--- src/rtl/mu0_host_if.sv ---
// Host debug memory-access port of the MU0 run controller.
// Handshake: the host raises host_req with host_we/host_addr/host_wdata stable and holds it
// until host_ack; host_ack is a one-cycle pulse (host_rdata valid with it) and the host drops
// host_req in that ack cycle. Requests are only served while the core is halted or stopped.
interface mu0_host_if #(
  parameter int ADDR_W = 12,
  parameter int DATA_W = 16
);
  logic              host_req;
  logic              host_we;
  logic [ADDR_W-1:0] host_addr;
  logic [DATA_W-1:0] host_wdata;
  logic              host_ack;
  logic [DATA_W-1:0] host_rdata;

  modport master (
    output host_req, host_we, host_addr, host_wdata,
    input  host_ack, host_rdata
  );

  modport slave (
    input  host_req, host_we, host_addr, host_wdata,
    output host_ack, host_rdata
  );
endinterface

--- src/rtl/mu0_run_ctrl.sv ---
// Run/debug controller for the MU0 core: gates the core clock enable for run/halt/step/
// breakpoint/STP-stop, lends the memory port to the host while halted, counts cycles and fetches.
module mu0_run_ctrl #(
  parameter int ADDR_W = 12,
  parameter int DATA_W = 16,
  parameter int CNT_W  = 32
) (
  input  logic              clk,
  input  logic              rst,
  input  logic              cmd_run,
  input  logic              cmd_step,
  input  logic              cmd_stop,
  input  logic              bp_en,
  input  logic [ADDR_W-1:0] bp_addr,
  output logic              cpu_en,
  input  logic              cpu_fetch,
  input  logic [ADDR_W-1:0] cpu_pc,
  input  logic [ADDR_W-1:0] cpu_addr,
  input  logic              cpu_rd,
  input  logic              cpu_wr,
  input  logic [DATA_W-1:0] cpu_dout,
  output logic [ADDR_W-1:0] mem_addr,
  output logic              mem_rd,
  output logic              mem_wr,
  output logic [DATA_W-1:0] mem_wdata,
  input  logic [DATA_W-1:0] mem_rdata,
  mu0_host_if.slave         host,
  output logic [1:0]        status,
  output logic [CNT_W-1:0]  cycle_count,
  output logic [CNT_W-1:0]  instr_count
);

  typedef enum logic [1:0] {
    S_HALT    = 2'd0,
    S_RUN     = 2'd1,
    S_STEP    = 2'd2,
    S_STOPPED = 2'd3
  } state_t;

  state_t            r_state;
  state_t            w_next;
  logic              r_skip_bp;
  logic              r_stop_pend;
  logic              r_host_ack;
  logic [DATA_W-1:0] r_host_rdata;
  logic [CNT_W-1:0]  r_cycle_cnt;
  logic [CNT_W-1:0]  r_instr_cnt;

  logic w_cpu_en;
  logic w_bp_hit;
  logic w_stp_fetch;
  logic w_host_grant;
  logic w_halted;

  assign w_bp_hit     = bp_en & cpu_fetch & (cpu_pc == bp_addr) & ~r_skip_bp;
  assign w_stp_fetch  = cpu_fetch & (mem_rdata[DATA_W-1 -: 4] == 4'h7);
  assign w_halted     = (r_state == S_HALT) || (r_state == S_STOPPED);
  // r_host_ack masks the ack cycle so a late-dropped request is not served twice.
  assign w_host_grant = w_halted & host.host_req & ~r_host_ack;

  // Enable is kept apart from next-state so it never depends on memory read data.
  always_comb begin
    w_cpu_en = 1'b0;
    case (r_state)
      S_RUN:   w_cpu_en = ~w_bp_hit & ~(r_stop_pend & cpu_fetch);
      S_STEP:  w_cpu_en = 1'b1;
      default: w_cpu_en = 1'b0;
    endcase
  end

  always_comb begin
    w_next = r_state;
    case (r_state)
      S_HALT: begin
        if (cmd_run)       w_next = S_RUN;
        else if (cmd_step) w_next = S_STEP;
      end
      S_RUN: begin
        if (!w_cpu_en)        w_next = S_HALT;
        else if (w_stp_fetch) w_next = S_STOPPED;
      end
      S_STEP: begin
        // MU0 alternates fetch/execute, so an enabled execute always ends the step.
        if (w_stp_fetch)     w_next = S_STOPPED;
        else if (!cpu_fetch) w_next = S_HALT;
      end
      S_STOPPED: w_next = S_STOPPED;
      default:   w_next = S_HALT;
    endcase
  end

  always_comb begin
    mem_addr  = cpu_addr;
    mem_wdata = cpu_dout;
    mem_rd    = 1'b0;
    mem_wr    = 1'b0;
    if (w_cpu_en) begin
      mem_rd = cpu_rd;
      mem_wr = cpu_wr;
    end else if (w_host_grant) begin
      mem_addr  = host.host_addr;
      mem_wdata = host.host_wdata;
      mem_rd    = ~host.host_we;
      mem_wr    = host.host_we;
    end
  end

  always_ff @(posedge clk or posedge rst) begin
    if (rst) begin
      r_state      <= S_HALT;
      r_skip_bp    <= 1'b0;
      r_stop_pend  <= 1'b0;
      r_host_ack   <= 1'b0;
      r_host_rdata <= '0;
      r_cycle_cnt  <= '0;
      r_instr_cnt  <= '0;
    end else begin
      r_state     <= w_next;
      r_stop_pend <= (r_state == S_RUN) && (w_next == S_RUN) && (r_stop_pend || cmd_stop);
      if (r_state == S_HALT && cmd_run)
        r_skip_bp <= 1'b1;
      else if (w_cpu_en && cpu_fetch)
        r_skip_bp <= 1'b0;
      r_host_ack <= w_host_grant;
      if (w_host_grant && !host.host_we)
        r_host_rdata <= mem_rdata;
      if (w_cpu_en) begin
        r_cycle_cnt <= r_cycle_cnt + CNT_W'(1);
        if (cpu_fetch)
          r_instr_cnt <= r_instr_cnt + CNT_W'(1);
      end
    end
  end

  assign cpu_en          = w_cpu_en;
  assign status          = r_state;
  assign host.host_ack   = r_host_ack;
  assign host.host_rdata = r_host_rdata;
  assign cycle_count     = r_cycle_cnt;
  assign instr_count     = r_instr_cnt;

endmodule
--- src/flat_wrapper.sv ---
// flat-port wrapper written by rule: the top's interface ports become plain ports
module mu0_run_ctrl_flat 
#(
  parameter int ADDR_W = 12,
  parameter int DATA_W = 16,
  parameter int CNT_W  = 32
)
  (clk, rst, cmd_run, cmd_step, cmd_stop, bp_en, bp_addr, cpu_en, cpu_fetch, cpu_pc, cpu_addr, cpu_rd, cpu_wr, cpu_dout, mem_addr, mem_rd, mem_wr, mem_wdata, mem_rdata, status, cycle_count, instr_count, host_host_req, host_host_we, host_host_addr, host_host_wdata, host_host_ack, host_host_rdata);
  mu0_host_if #(.ADDR_W(ADDR_W), .DATA_W(DATA_W)) host_i ();
  input  logic clk;
  input  logic rst;
  input  logic cmd_run;
  input  logic cmd_step;
  input  logic cmd_stop;
  input  logic bp_en;
  input  logic [ADDR_W-1:0] bp_addr;
  output logic cpu_en;
  input  logic cpu_fetch;
  input  logic [ADDR_W-1:0] cpu_pc;
  input  logic [ADDR_W-1:0] cpu_addr;
  input  logic cpu_rd;
  input  logic cpu_wr;
  input  logic [DATA_W-1:0] cpu_dout;
  output logic [ADDR_W-1:0] mem_addr;
  output logic mem_rd;
  output logic mem_wr;
  output logic [DATA_W-1:0] mem_wdata;
  input  logic [DATA_W-1:0] mem_rdata;
  output logic [1:0] status;
  output logic [CNT_W-1:0] cycle_count;
  output logic [CNT_W-1:0] instr_count;
  input wire logic [$bits(host_i.host_req)-1:0] host_host_req;
  input wire logic [$bits(host_i.host_we)-1:0] host_host_we;
  input wire logic [$bits(host_i.host_addr)-1:0] host_host_addr;
  input wire logic [$bits(host_i.host_wdata)-1:0] host_host_wdata;
  output wire logic [$bits(host_i.host_ack)-1:0] host_host_ack;
  output wire logic [$bits(host_i.host_rdata)-1:0] host_host_rdata;
  assign host_i.host_req = host_host_req;
  assign host_i.host_we = host_host_we;
  assign host_i.host_addr = host_host_addr;
  assign host_i.host_wdata = host_host_wdata;
  assign host_host_ack = host_i.host_ack;
  assign host_host_rdata = host_i.host_rdata;
  mu0_run_ctrl #(.ADDR_W(ADDR_W), .DATA_W(DATA_W), .CNT_W(CNT_W)) u_core (.clk(clk), .rst(rst), .cmd_run(cmd_run), .cmd_step(cmd_step), .cmd_stop(cmd_stop), .bp_en(bp_en), .bp_addr(bp_addr), .cpu_en(cpu_en), .cpu_fetch(cpu_fetch), .cpu_pc(cpu_pc), .cpu_addr(cpu_addr), .cpu_rd(cpu_rd), .cpu_wr(cpu_wr), .cpu_dout(cpu_dout), .mem_addr(mem_addr), .mem_rd(mem_rd), .mem_wr(mem_wr), .mem_wdata(mem_wdata), .mem_rdata(mem_rdata), .host(host_i), .status(status), .cycle_count(cycle_count), .instr_count(instr_count));
endmodule
--- config.mk ---
export PLATFORM = ihp-sg13g2
export DESIGN_NAME = mu0_run_ctrl_flat
export DESIGN_NICKNAME = d
export VERILOG_FILES = /design/src/rtl/mu0_host_if.sv /design/src/rtl/mu0_run_ctrl.sv /design/src/flat_wrapper.sv
export SDC_FILE = /design/constraint.sdc
export NUM_CORES = 1
export LEC_CHECK = 0
export BUFFER_PORTS_ARGS = -buffer_cell sg13g2_buf_2
export CORE_MARGIN = 25
export CORE_UTILIZATION = 44
export CTS_CLUSTER_SIZE = 8
export DETAILED_ROUTE_END_ITERATION = 10
export PLACE_DENSITY = 0.79
export SLEW_MARGIN = 20
export SYNTH_ARGS = -nofsm -noshare
export SYNTH_HDL_FRONTEND = slang
export SYNTH_SLANG_ARGS = --single-unit
--- constraint.sdc ---
create_clock -name clk -period 1.9 [get_ports clk]
set_input_delay 0.19 -clock clk [delete_from_list [all_inputs] [get_ports clk]]
set_output_delay 0.19 -clock clk [all_outputs]
set_load 0.02 [all_outputs]
* Yosys cells after proc, flatten, opt, wreduce, memory -nomap -nowiden *
Cells that the tools add are included.

cells by class
  add/subtract/negate cells = 2
  eq/ne operators = 6
  mux-type cells = 18
  bitwise operators = 13
  reductions and logical operators = 11

operators with widths
  kind                                            count
  adder 32 x 1 -> 32 bit (second input constant)  2
  2-to-1 mux 16 bit                               2
  2-to-1 mux 12 bit                               2
  == test 12 bit                                  1
  2-to-1 mux 2 bit                                6
  bitwise AND 1 bit                               8
  one-hot mux 2 bit (4 select lines)              1
  2-to-1 mux 1 bit                                6
  logical AND 1 bit                               5
  NOT 1 bit                                       5
  == test 2 x 1 -> 1 bit (second input constant)  2
  == test 2 bit (second input constant)           2
  == test 4 x 3 -> 1 bit (second input constant)  1
  zero test 2 bit                                 1
  logical OR 1 bit                                2
  one-hot mux 1 bit (2 select lines)              1
  AND reduction 2 bit                             1
  nonzero test 2 bit                              1
  zero test 1 bit                                 1

word-level totals
  bits in registers = 85
  input bits = 107
  output and inout bits = 114

* Depth between registers and ports, before layout *
Gate-level depths: netlist of the first run.

  depth after elaboration = 11
  depth in mapped cells = 8

* Worst setup path before layout of the first run *
No wires, ideal clock.

  path type = reg-to-reg
  from = reg u_core.r_instr_cnt[7], in the netlist u_core.instr_count[7]
  to = reg u_core.r_instr_cnt[31], in the netlist u_core.instr_count[31]
  setup time = 0.124 ns
  data arrival time = 1.337 ns
  setup slack = 0.439 ns
  stages on the path, launching flop included = 8
  clock period less this slack = 1.461 ns
  cell sequence = dfrbpq_1 -> and3_1 -> buf_8 -> and4_2 -> nand3_1 -> nor4_2 -> nand4_1 -> xnor2_1

between the ends
  cells in the longest elaborated chain, start to end = 1

RTL lines
  item                    RTL line             source
  from (decl)             mu0_run_ctrl.sv:47   logic [CNT_W-1:0] r_instr_cnt;
  from (signal assigned)  mu0_run_ctrl.sv:130  r_instr_cnt <= r_instr_cnt + CNT_W'(1);
  adder 32 x 1 -> 32 bit  mu0_run_ctrl.sv:130

No other way between the ends.
A chain may end at the register's enable or synchronous reset.

* Worst setup path in the final report of the first run *
  from = reg u_core.r_state[0], in the netlist u_core.status[0]
  to = out mem_wdata[4]

between the ends
  cells in the longest elaborated chain, start to end = 6

RTL lines
  item                                                     RTL line             source
  from (decl)                                              mu0_run_ctrl.sv:40   state_t r_state;
  from (signal assigned)                                   mu0_run_ctrl.sv:118  r_state <= w_next;
  == test 2 bit / zero test 2 bit (equally long branches)  mu0_run_ctrl.sv:57   assign w_halted = (r_state == S_HALT) || (r_state == S_STOPPED);
  logical OR 1 bit                                         mu0_run_ctrl.sv:57
  bitwise AND 1 bit (2 in a row)                           mu0_run_ctrl.sv:59   assign w_host_grant = w_halted & host.host_req & ~r_host_ack;
  2-to-1 mux 16 bit                                        mu0_run_ctrl.sv:100  end else if (w_host_grant) begin
  2-to-1 mux 16 bit (*)                                    mu0_run_ctrl.sv:97   if (w_cpu_en) begin
  to (decl)                                                flat_wrapper.sv:27   output logic [DATA_W-1:0] mem_wdata;

Mark *: on every way between the ends. The rest lies on a longest branch, timed or not.

==> results.py, run 1 <==
metrics = {
    "worst_setup_path": {
        "reg2reg_to": "u_core.instr_count[25]",
        "worstReg2RegStart": "u_core.status[1]",
        "path_max_fanout": 8,
        "endpoint_kind": "output pin",
        "start_kind": "register",
        "cp.arrival_ps": 1540,
        "crit_required_ps": 1710,
        "crit_type": "register to output pin",
        "worstRegToRegCells": 7,
        "r2r_slack_ps": 320,
    },
    "hold_path": {
        "hold_end": "u_core.host.host_rdata[3]",
        "min_delay_path_depth": 2,
        "min_path_type": "primary input to register",
        "hold_start": "mem_rdata[3]",
    },
    "sta": {
        "grt_setup_unrepaired": "false",
        "final_max_slew_viol_count": 0,
        "skew_ps": 3.02,
        "hold_violations": 0,
        "fin_crit_ps": 1730,
        "worst_slew_pin_slew_ps": 271,
        "finalSetupViolations": 0,
        "final.setup.tns_ps": 0,
        "fin_ws_ps": 166,
        "relSlewSlack_pct": 89.2,
        "fin_crit_sh_pct": 91.3,
        "drv_fanout": 1,
        "fmax_mhz": 577,
    },
    "clock_tree": {
        "insertion_delay_ps": 330,
        "numCtsBuffers": 17,
        "postCtsSetupBuffers": 0,
        "clock-sinks": 85,
        "clockBufferDepth": 2,
        "cts_tree": "built",
        "h-tree-depth": 4,
        "root_buffer": "buf_4",
        "cts.clk_slew.worst_paths_ps": 30,
    },
    "yosys": {
        "yosys_warnings": 1,
        "ys_types": 27,
        "syn_inst": 371,
        "synth_flop_cell": "dfrbpq_1",
        "syn-num-nets": 478,
        "synth.area.top_cells": "dfrbpq_1 (54%), mux2_1 (10%), xnor2_1 (9.6%)",
        "syn_area_um2": 7680,
        "avgSynthCellArea_um2": 20.7,
        "synth_top_area_share_pct": 54.2,
        "ys_seq_area_share_pct": 54.2,
        "yosysTopAreaCell": "dfrbpq_1",
        "ys_ff_latch": 85,
    },
    "routing": {
        "drt-wirelength-per-cell_um": 32.4,
        "drt_iter0_drc": 163,
        "num_vias": 3500,
        "drc": 0,
        "wl_um": 20300,
        "routed_via_density": 5.57,
        "detail-route-antenna-nets": 0,
        "firstDrtPassIters": 4,
    },
    "finish": {
        "antenna_cells": 0,
        "nNetsFinal": 726,
        "syn2layout_area_growth_pct": 32.9,
        "drive_gt1_share_pct": 39.5,
        "design_area_um2": 10200,
    },
    "power_and_ir_drop": {
        "pwr-share-clk_pct": 18.9,
        "pwr-share-seq_pct": 52.6,
        "switching_share_pct": 26.3,
        "p_leak_nw": 488,
        "power_frac_comb_pct": 28.5,
        "total_power_mw": 5.87,
        "ir_drop_v": 0.00487,
        "powerDensity_nw_per_um2": 575,
        "intPower_mw": 4.32,
        "p_sw_mw": 1.55,
    },
    "placement": {
        "dp.final_hpwl_um": 17300,
        "place_congestion": 0.661,
        "placed_area_um2": 9740,
        "port_buffers": 220,
        "dp_slack_ps": 290,
    },
    "floorplanning": {
        "tap_cells": 0,
        "die_area_um2": 33200,
        "start_util_pct": 45.4,
        "core-area_um2": 16900,
        "num_rows": 34,
        "fp.dieH_um": 182,
        "die_w_um": 182,
        "io-pin-count": 221,
    },
    "global_routing": {
        "grt_overflow": 0,
        "grt_usage_pct": 8.11,
        "antenna_found_initial": 0,
        "grt_pass1_wl_um": 29400,
        "grt_start_max_net_pins": 17,
        "grt_pass1_vias": 3830,
    },
    "outcome": {
        "violations": "fanout limit",
        "status": "finished with violations",
    },
    "run": {
        "drv_cap": 0,
    },
}
==> state kept, by name (all words and copies together), names as in the netlist <==
name / count
u_core.cycle_count: 32
u_core.host.host_ack: 1
u_core.host.host_rdata: 16
u_core.instr_count: 32
u_core.r_skip_bp: 1
u_core.r_stop_pend: 1
u_core.status: 2
==> placed cells by master (no fill, tap or decap), drive strengths merged, types with 2 or more instances in the layout <==
| master | count |
|---|---|
| xnor2 | 51 |
| a21oi | 3 |
| and3 | 11 |
| xor2 | 25 |
| nor3 | 8 |
| dfrbpq | 85 |
| nor2 | 10 |
| nand4 | 25 |
| nand3b | 2 |
| nand3 | 22 |
| buf | 265 |
| nand2 | 16 |
| inv | 18 |
| or2 | 2 |
| nor2b | 3 |
| o21ai | 8 |
| and2 | 12 |
| and4 | 10 |
| mux2 | 44 |
| a21o | 3 |
| nor4 | 4 |
==> synth_stat cells (3+ instances only) <==
cell type,count
dfrbpq_1,85
xnor2_1,51
mux2_1,44
nand4_1,25
xor2_1,25
nand3_1,22
nand2_1,16
buf_1,14
and2_1,12
and3_1,11
and4_1,9
nor2_1,9
nor3_1,8
o21ai_1,8
inv_1,7
buf_2,4
a21o_1,3
a21oi_1,3
nor2b_1,3
==> power groups by stage <==
stage	sequential [mW]	combinational (mW)	clock (mW)
final	3.09	1.68	1.11
after global routing	3.12	1.80	1.20
after CTS	3.09	1.69	1.13
after detailed placement	3.11	1.68	0
after global placement	3.10	1.64	0
after floorplan	3.26	0.828	0
==> worst max-delay path by stage <==
stage	startpoint	endpoint	slack, ps	cells past startpoint
after floorplan	rst	u_core.cycle_count[0]	30	1
after CTS	u_core.status[0]	mem_rd	20	6
after detailed placement	u_core.status[1]	u_core.instr_count[18]	290	7
after global routing	u_core.status[0]	mem_wdata[4]	40	7
after global placement	u_core.status[0]	mem_addr[9]	350	7
final	u_core.status[0]	mem_wdata[4]	170	7
==> worst max-delay path: stages, from the launching register on <==
cell      delay, ps
dfrbpq_1        230
inv_1            60
nand2_1          80
and4_2          260
buf_2           150
buf_4           150
mux2_1          170
buf_2           110
==> logic make-up after synthesis <==
kind of cell	share of synthesized area (%)
compound gates	1.80
xor+xnor	14.4
buf+inv	2.60
flops	54.2
mux	10.4
simple gates	16.6
==> timing repair <==
action                     4_1_cts  5_1_grt
setup endpoints to repair        8        9
gates cloned                     0        0
hold buffers                     0        0
gates resized for setup          1        4
==> metrics by stage <==
stage,std cells,utilization [%],hold WS [ps]
floorplan,371,-,278
global placement,600,57.6,276
detailed placement,600,57.6,278
CTS,628,60.3,29.8
global route,628,60.4,15.0
finish,628,60.4,44.0
==> cell type report <==
class                   instances  area, um^2
clock buffers                  17         392
clock inverters                11        59.9
fillers                       876        6690
inverters                       7        38.1
multi-input cells             260        3320
flip-flops and latches         85        4160
repair buffers                248        2230
==> metal layers <==
metal   track usage, %  vias to the layer above  routed length [um]
Metal5               0                        -                   0
Metal1               -                     1872                   -
Metal4               0                        0                 189
Metal3            14.7                       41               10400
Metal2            18.0                     1587                9760
(Power assumes the default switching activity.)
==> run 2, diff against run 1 <==
ABC_AREA = 1   (was default)
CAP_MARGIN = 20   (was default)
CELL_PAD_IN_SITES_DETAIL_PLACEMENT = 0   (was default)
CELL_PAD_IN_SITES_GLOBAL_PLACEMENT = 1   (was default)
CORE_UTILIZATION = 33   (was 44)
PLACE_DENSITY = default   (was 0.79)
PLACE_DENSITY_LB_ADDON = 0.1   (was default)
==> results.py, run 2 <==
metrics = {
    "yosys": {
        "syn_area_um2": 7550,
        "synth_common_cells": "dfrbpq_1 (85), nand2_1 (44), mux2_1 (43), inv_1 (42), xnor2_1 (40)",
        "avgSynthCellArea_um2": 18.9,
        "syn-num-nets": 506,
        "synth_top_area_share_pct": 55.2,
        "yosys_warnings": 1,
        "yosysTopAreaCell": "dfrbpq_1",
        "syn_inst": 399,
        "ys_ff_latch": 85,
        "synth_flop_cell": "dfrbpq_1",
        "ys_types": 25,
        "yosysMostFrequentCell": "dfrbpq_1",
        "synth.area.top_cells": "dfrbpq_1 (55%), mux2_1 (10%), xnor2_1 (7.7%)",
        "ys_seq_area_share_pct": 55.2,
    },
    "global_routing": {
        "grt_usage_pct": 6.39,
        "grt_overflow": 0,
        "antenna_found_initial": 0,
        "grt_start_max_net_pins": 17,
        "grt_pass1_vias": 3831,
        "grt_pass1_wl_um": 28200,
    },
    "power_and_ir_drop": {
        "total_power_mw": 6.73,
        "p_leak_nw": 789,
        "powerDensity_nw_per_um2": 631,
        "ir_drop_v": 0.0275,
    },
    "floorplanning": {
        "num_rows": 39,
        "die_w_um": 201,
        "io-pin-count": 221,
        "die_area_um2": 40500,
        "fp.dieH_um": 201,
        "core-area_um2": 22200,
        "tap_cells": 0,
        "start_util_pct": 34.0,
    },
    "sta": {
        "skew_ps": 3.95,
        "drv_fanout": 1,
        "fin_ws_ps": 60.6,
        "final.setup.tns_ps": 0,
        "hold_violations": 0,
        "fin_crit_sh_pct": 96.8,
        "fmax_mhz": 544,
        "worst_slew_pin_slew_ps": 331,
        "relSlewSlack_pct": 86.8,
        "fin_crit_ps": 1840,
        "final_max_slew_viol_count": 0,
        "grt_setup_unrepaired": "true",
        "finalSetupViolations": 0,
    },
    "placement": {
        "dp.final_hpwl_um": 17000,
        "place_congestion": 0.602,
        "dp_slack_ps": 62.6,
        "port_buffers": 220,
    },
    "worst_setup_path": {
        "cp.arrival_ps": 2010,
        "max_stage_delay_ps": 190,
        "path_cells": "nor2b_2 -> nand2_2 -> nor2_2 -> nand3_1 -> nor3_2 -> nand4_1 -> nor3_2 -> nand4_1 -> buf_2 -> nor3_2 -> buf_2 -> nand2_2 -> xnor2_1",
        "path_max_fanout": 4,
        "cp_slowest_cell": "dfrbpq_1",
        "endpoint_kind": "register",
        "start_kind": "register",
        "critical_path_buf_inv_count": 2,
        "crit_path_frequent_cell": "nor3_2",
        "crit_type": "register to register",
        "critPathTopFamily": "simple AND/OR/NAND/NOR gates",
        "crit_required_ps": 2070,
    },
    "outcome": {
        "status": "finished with violations",
        "violations": "fanout limit",
    },
    "routing": {
        "drt-wirelength-per-cell_um": 28.8,
        "num_vias": 3503,
        "detail-route-antenna-nets": 0,
        "wl_um": 19800,
        "routed_via_density": 5.10,
        "drc": 0,
        "firstDrtPassIters": 4,
        "drt_iter0_drc": 136,
    },
    "finish": {
        "nNetsFinal": 785,
        "postLayoutCoreUtil_pct": 48.0,
        "mostFrequentLayoutCell": "buf_2",
        "nFillCells": 1324,
        "syn2layout_area_growth_pct": 41.2,
        "antenna_cells": 0,
        "drive_gt1_share_pct": 38.3,
        "final_cell_mix": "buf_2 (225), dfrbpq_1 (83), inv_1 (53)",
    },
    "clock_tree": {
        "ctsHoldBuffers": 0,
        "clock-sinks": 85,
        "cts_tree": "built",
        "insertion_delay_ps": 290,
        "cts.clk_slew.worst_paths_ps": 30,
        "root_buffer": "buf_8",
        "clockBufferDepth": 2,
        "numCtsBuffers": 17,
        "h-tree-depth": 4,
    },
    "hold_path": {
        "min_path_type": "primary input to register",
    },
    "run": {
        "drv_cap": 0,
    },
}
-- run 2: metal layers --
layer / up-vias / GRT usage (%) / wire length [um]
Metal1: 1947 / - / -
Metal2: 1535 / 14.7 / 9990
Metal3: 21 / 11.2 / 9570
Metal4: 0 / 0 / 217
Metal5: - / 0 / 0
-- run 2: tightest hold or removal path: cells and delay by family --
kind	cells	cell delay [ps]
buffers and inverters	1	60
and+or+nand+nor	2	100
-- run 2: logic make-up after synthesis --
logic type                Yosys count  share of synthesized area [%]
xor gates and xnor gates           58                           11.2
buffers and inverters              49                           3.92
DFF                                85                           55.2
muxes                              43                           10.3
and+or+nand+nor                   143                           16.9
AOI/OAI and AO/OA                  21                           2.52
-- run 2: per-stage QoR --
| stage | cells | cell area [um^2] | hold WS [ps] |
|---|---|---|---|
| 2_1_floorplan | 399 | 7550 | 280 |
| 4_1_cts | 671 | 10500 | 73.4 |
| 3_3_place_gp | 643 | 9710 | 273 |
| 3_5_place_dp | 643 | 9710 | 277 |
| 5_1_grt | 687 | 10700 | 73.6 |
| 6_report | 687 | 10700 | 89.0 |
-- run 2: layout make-up --
cell class                 count  area, um^2  area share [%]
clock buffer                  17         749            7.03
clock inverter                11        59.9           0.562
inverter                      42         229            2.15
multi-input combinational    265        3100            29.1
sequential                    85        4170            39.1
timing repair buffer         267        2350            22.1
-- run 2: power by group --
part           total, mW  internal, mW  switching (mW)
registers           3.09          2.92           0.167
logic               1.80         0.824           0.974
clock network       1.84          1.28           0.565
total               6.73          5.02            1.71
-- run 2: final timing paths --
check	slack, ps	cells past startpoint	to	start
worst min register to register	280	1	u_core.instr_count[11]	u_core.instr_count[11]
max in group asynchronous	1190	4	u_core.status[0]	rst
worst min-delay path	90	3	u_core.r_stop_pend	cmd_stop
min in group asynchronous	190	2	u_core.cycle_count[29]	rst
worst max register to register	60	13	u_core.instr_count[24]	u_core.instr_count[2]
worst max-delay path	60	13	u_core.instr_count[24]	u_core.instr_count[2]
-- run 2: timing repair --
action,CTS,global route
setup endpoints to repair,0,13
setup buffers,0,16
gates resized for setup,0,5
==> run 3, diff against run 2 <==
--- a/config.mk
+++ b/config.mk
@@ -16,2 +16,3 @@
 export DETAILED_ROUTE_END_ITERATION = 10
+export HOLD_SLACK_MARGIN = 0.02
 export PLACE_DENSITY_LB_ADDON = 0.1
--- a/constraint.sdc
+++ b/constraint.sdc
@@ -3,2 +3,2 @@
 set_output_delay 0.19 -clock clk [all_outputs]
-set_load 0.02 [all_outputs]
+set_load 0.1 [all_outputs]
==> results.py, run 3 (synthesized netlist as in run 2, its figures left out) <==
metrics = {
    "run": {
        "drv_cap": 0,
    },
    "finish": {
        "final_cell_mix": "buf_2 (226), dfrbpq_1 (82), inv_1 (51)",
        "seq_area_um2": 4170,
        "nFillCells": 1335,
        "antenna_cells": 0,
        "nNetsFinal": 786,
        "multiInputGateArea_um2": 3110,
        "syn2layout_area_growth_pct": 41.5,
        "mostFrequentLayoutCell": "buf_2",
        "drive_gt1_share_pct": 38.8,
        "design_area_um2": 10700,
    },
    "power_and_ir_drop": {
        "powerDensity_nw_per_um2": 784,
        "ir_drop_v": 0.0128,
        "p_leak_nw": 790,
        "total_power_mw": 8.38,
    },
    "clock_tree": {
        "numCtsBuffers": 17,
        "cts.clk_slew.worst_paths_ps": 30,
        "cts_tree": "built",
        "clockBufferDepth": 2,
        "insertion_delay_ps": 300,
        "h-tree-depth": 4,
        "clock-sinks": 85,
        "root_buffer": "buf_8",
    },
    "floorplanning": {
        "tap_cells": 0,
        "io-pin-count": 221,
        "die_w_um": 201,
        "num_rows": 39,
        "fp.dieH_um": 201,
        "core-area_um2": 22200,
        "start_util_pct": 34.0,
        "die_area_um2": 40500,
    },
    "global_routing": {
        "antenna_found_initial": 0,
        "grt_pass1_wl_um": 28400,
        "grt_usage_pct": 6.56,
        "grt_start_max_net_pins": 17,
        "grt_overflow": 0,
        "grt_pass1_vias": 3685,
    },
    "sta": {
        "fin_crit_sh_pct": 90.5,
        "drv_fanout": 1,
        "fin_crit_ps": 1720,
        "fin_ws_ps": 180,
        "final.setup.tns_ps": 0,
        "finalSetupViolations": 0,
        "hold_violations": 0,
        "worst_slew_pin_slew_ps": 232,
        "whs_ps": 76.5,
        "fmax_mhz": 581,
        "grt_setup_unrepaired": "true",
        "final_max_slew_viol_count": 0,
        "skew_ps": 9.32,
        "relSlewSlack_pct": 90.7,
    },
    "routing": {
        "num_vias": 3456,
        "highest_layer": "Metal4",
        "firstDrtPassIters": 4,
        "drc": 0,
        "wl_metal2_um": 11700,
        "routed_via_density": 5.02,
        "drt_iter0_drc": 107,
        "wl_um": 20100,
        "metal3RoutedLength_um": 8400,
        "drt-wirelength-per-cell_um": 29.2,
        "dr_wl_metal4_um": 26,
        "detail-route-antenna-nets": 0,
    },
    "outcome": {
        "status": "finished with violations",
        "violations": "fanout limit",
    },
    "placement": {
        "dp_slack_ps": 133,
        "placed_area_um2": 9770,
        "place_congestion": 0.565,
        "dp.final_hpwl_um": 17000,
        "port_buffers": 220,
    },
    "worst_setup_path": {
        "crit_type": "register to register",
        "crit_required_ps": 2070,
        "r2r_slack_ps": 180,
        "critPathCapture": "u_core.instr_count[26]",
        "cp.arrival_ps": 1890,
        "crit_start": "u_core.instr_count[1]",
        "endpoint_kind": "register",
        "path_max_fanout": 5,
        "worstRegToRegCells": 12,
        "start_kind": "register",
        "reg2reg_to": "u_core.instr_count[26]",
        "worstReg2RegStart": "u_core.instr_count[1]",
    },
    "hold_path": {
        "hold_start": "cmd_stop",
        "min_path_type": "primary input to register",
    },
}
## run 3: cell types whose count changed in the layout (fill, tap and decap cells not counted)
cell / previous run / this run
inv_4: 0 / 1
dfrbpq_1: 83 / 82
buf_2: 225 / 226
inv_1: 53 / 51
buf_4: 1 / 0
dfrbpq_2: 2 / 3
buf_1: 41 / 42
nor3_1: 6 / 5
nor3_2: 6 / 7
inv_2: 0 / 1
## run 3: worst min path at each step
stage / endpoint / depth (start not counted)
5_1_grt: u_core.host.host_rdata[5] / 2
6_report: u_core.r_stop_pend / 3
2_1_floorplan: u_core.r_skip_bp / 2
3_5_place_dp: u_core.cycle_count[31] / 1
4_1_cts: u_core.r_stop_pend / 3
3_3_place_gp: u_core.instr_count[31] / 1
## run 3: metrics by stage
| step | cells | util (%) |
|---|---|---|
| finish | 688 | 48.0 |
| global route | 688 | 48.0 |
| CTS | 676 | 47.6 |
| detailed placement | 648 | 44.0 |
| global placement | 648 | 44.0 |
| floorplan | 399 | - |
## run 3: critical path: stages (launching register included)
cell	delay [ps]
dfrbpq_2	200
nand2_2	60
nor2b_2	70
nand2_2	60
nor2_2	70
nand3_1	120
nor3_2	120
nand4_1	170
nor3_2	150
nand4_1	160
nor3_2	180
nand3_1	120
xnor2_1	110
## run 3: where the power goes
group	total, mW	switching [mW]	internal [mW]
Sequential	3.10	0.175	2.92
Combinational	3.43	2.58	0.846
Clock	1.85	0.573	1.28
Total	8.38	3.33	5.05
## run 3: final cells by class
| cell class | instances | share of cell area (%) |
|---|---|---|
| flip-flops and latches | 85 | 39.1 |
| multi-input cells | 265 | 29.1 |
| repair buffers | 268 | 22.1 |
| clock buffers | 17 | 7.02 |
| inverters | 42 | 2.21 |
| clock inverters | 11 | 0.561 |
## run 3: what timing repair did
action,4_1_cts,5_1_grt
resized for setup,0,4
hold buffers,0,0
endpoints found under the setup margin,0,16
setup buffers,0,12
## run 3: per-layer routing
layer	global-route usage, %	vias to the layer above
Metal1	-	1940
Metal4	0	0
Metal2	17.1	1510
Metal3	9.94	6
Metal5	0	-
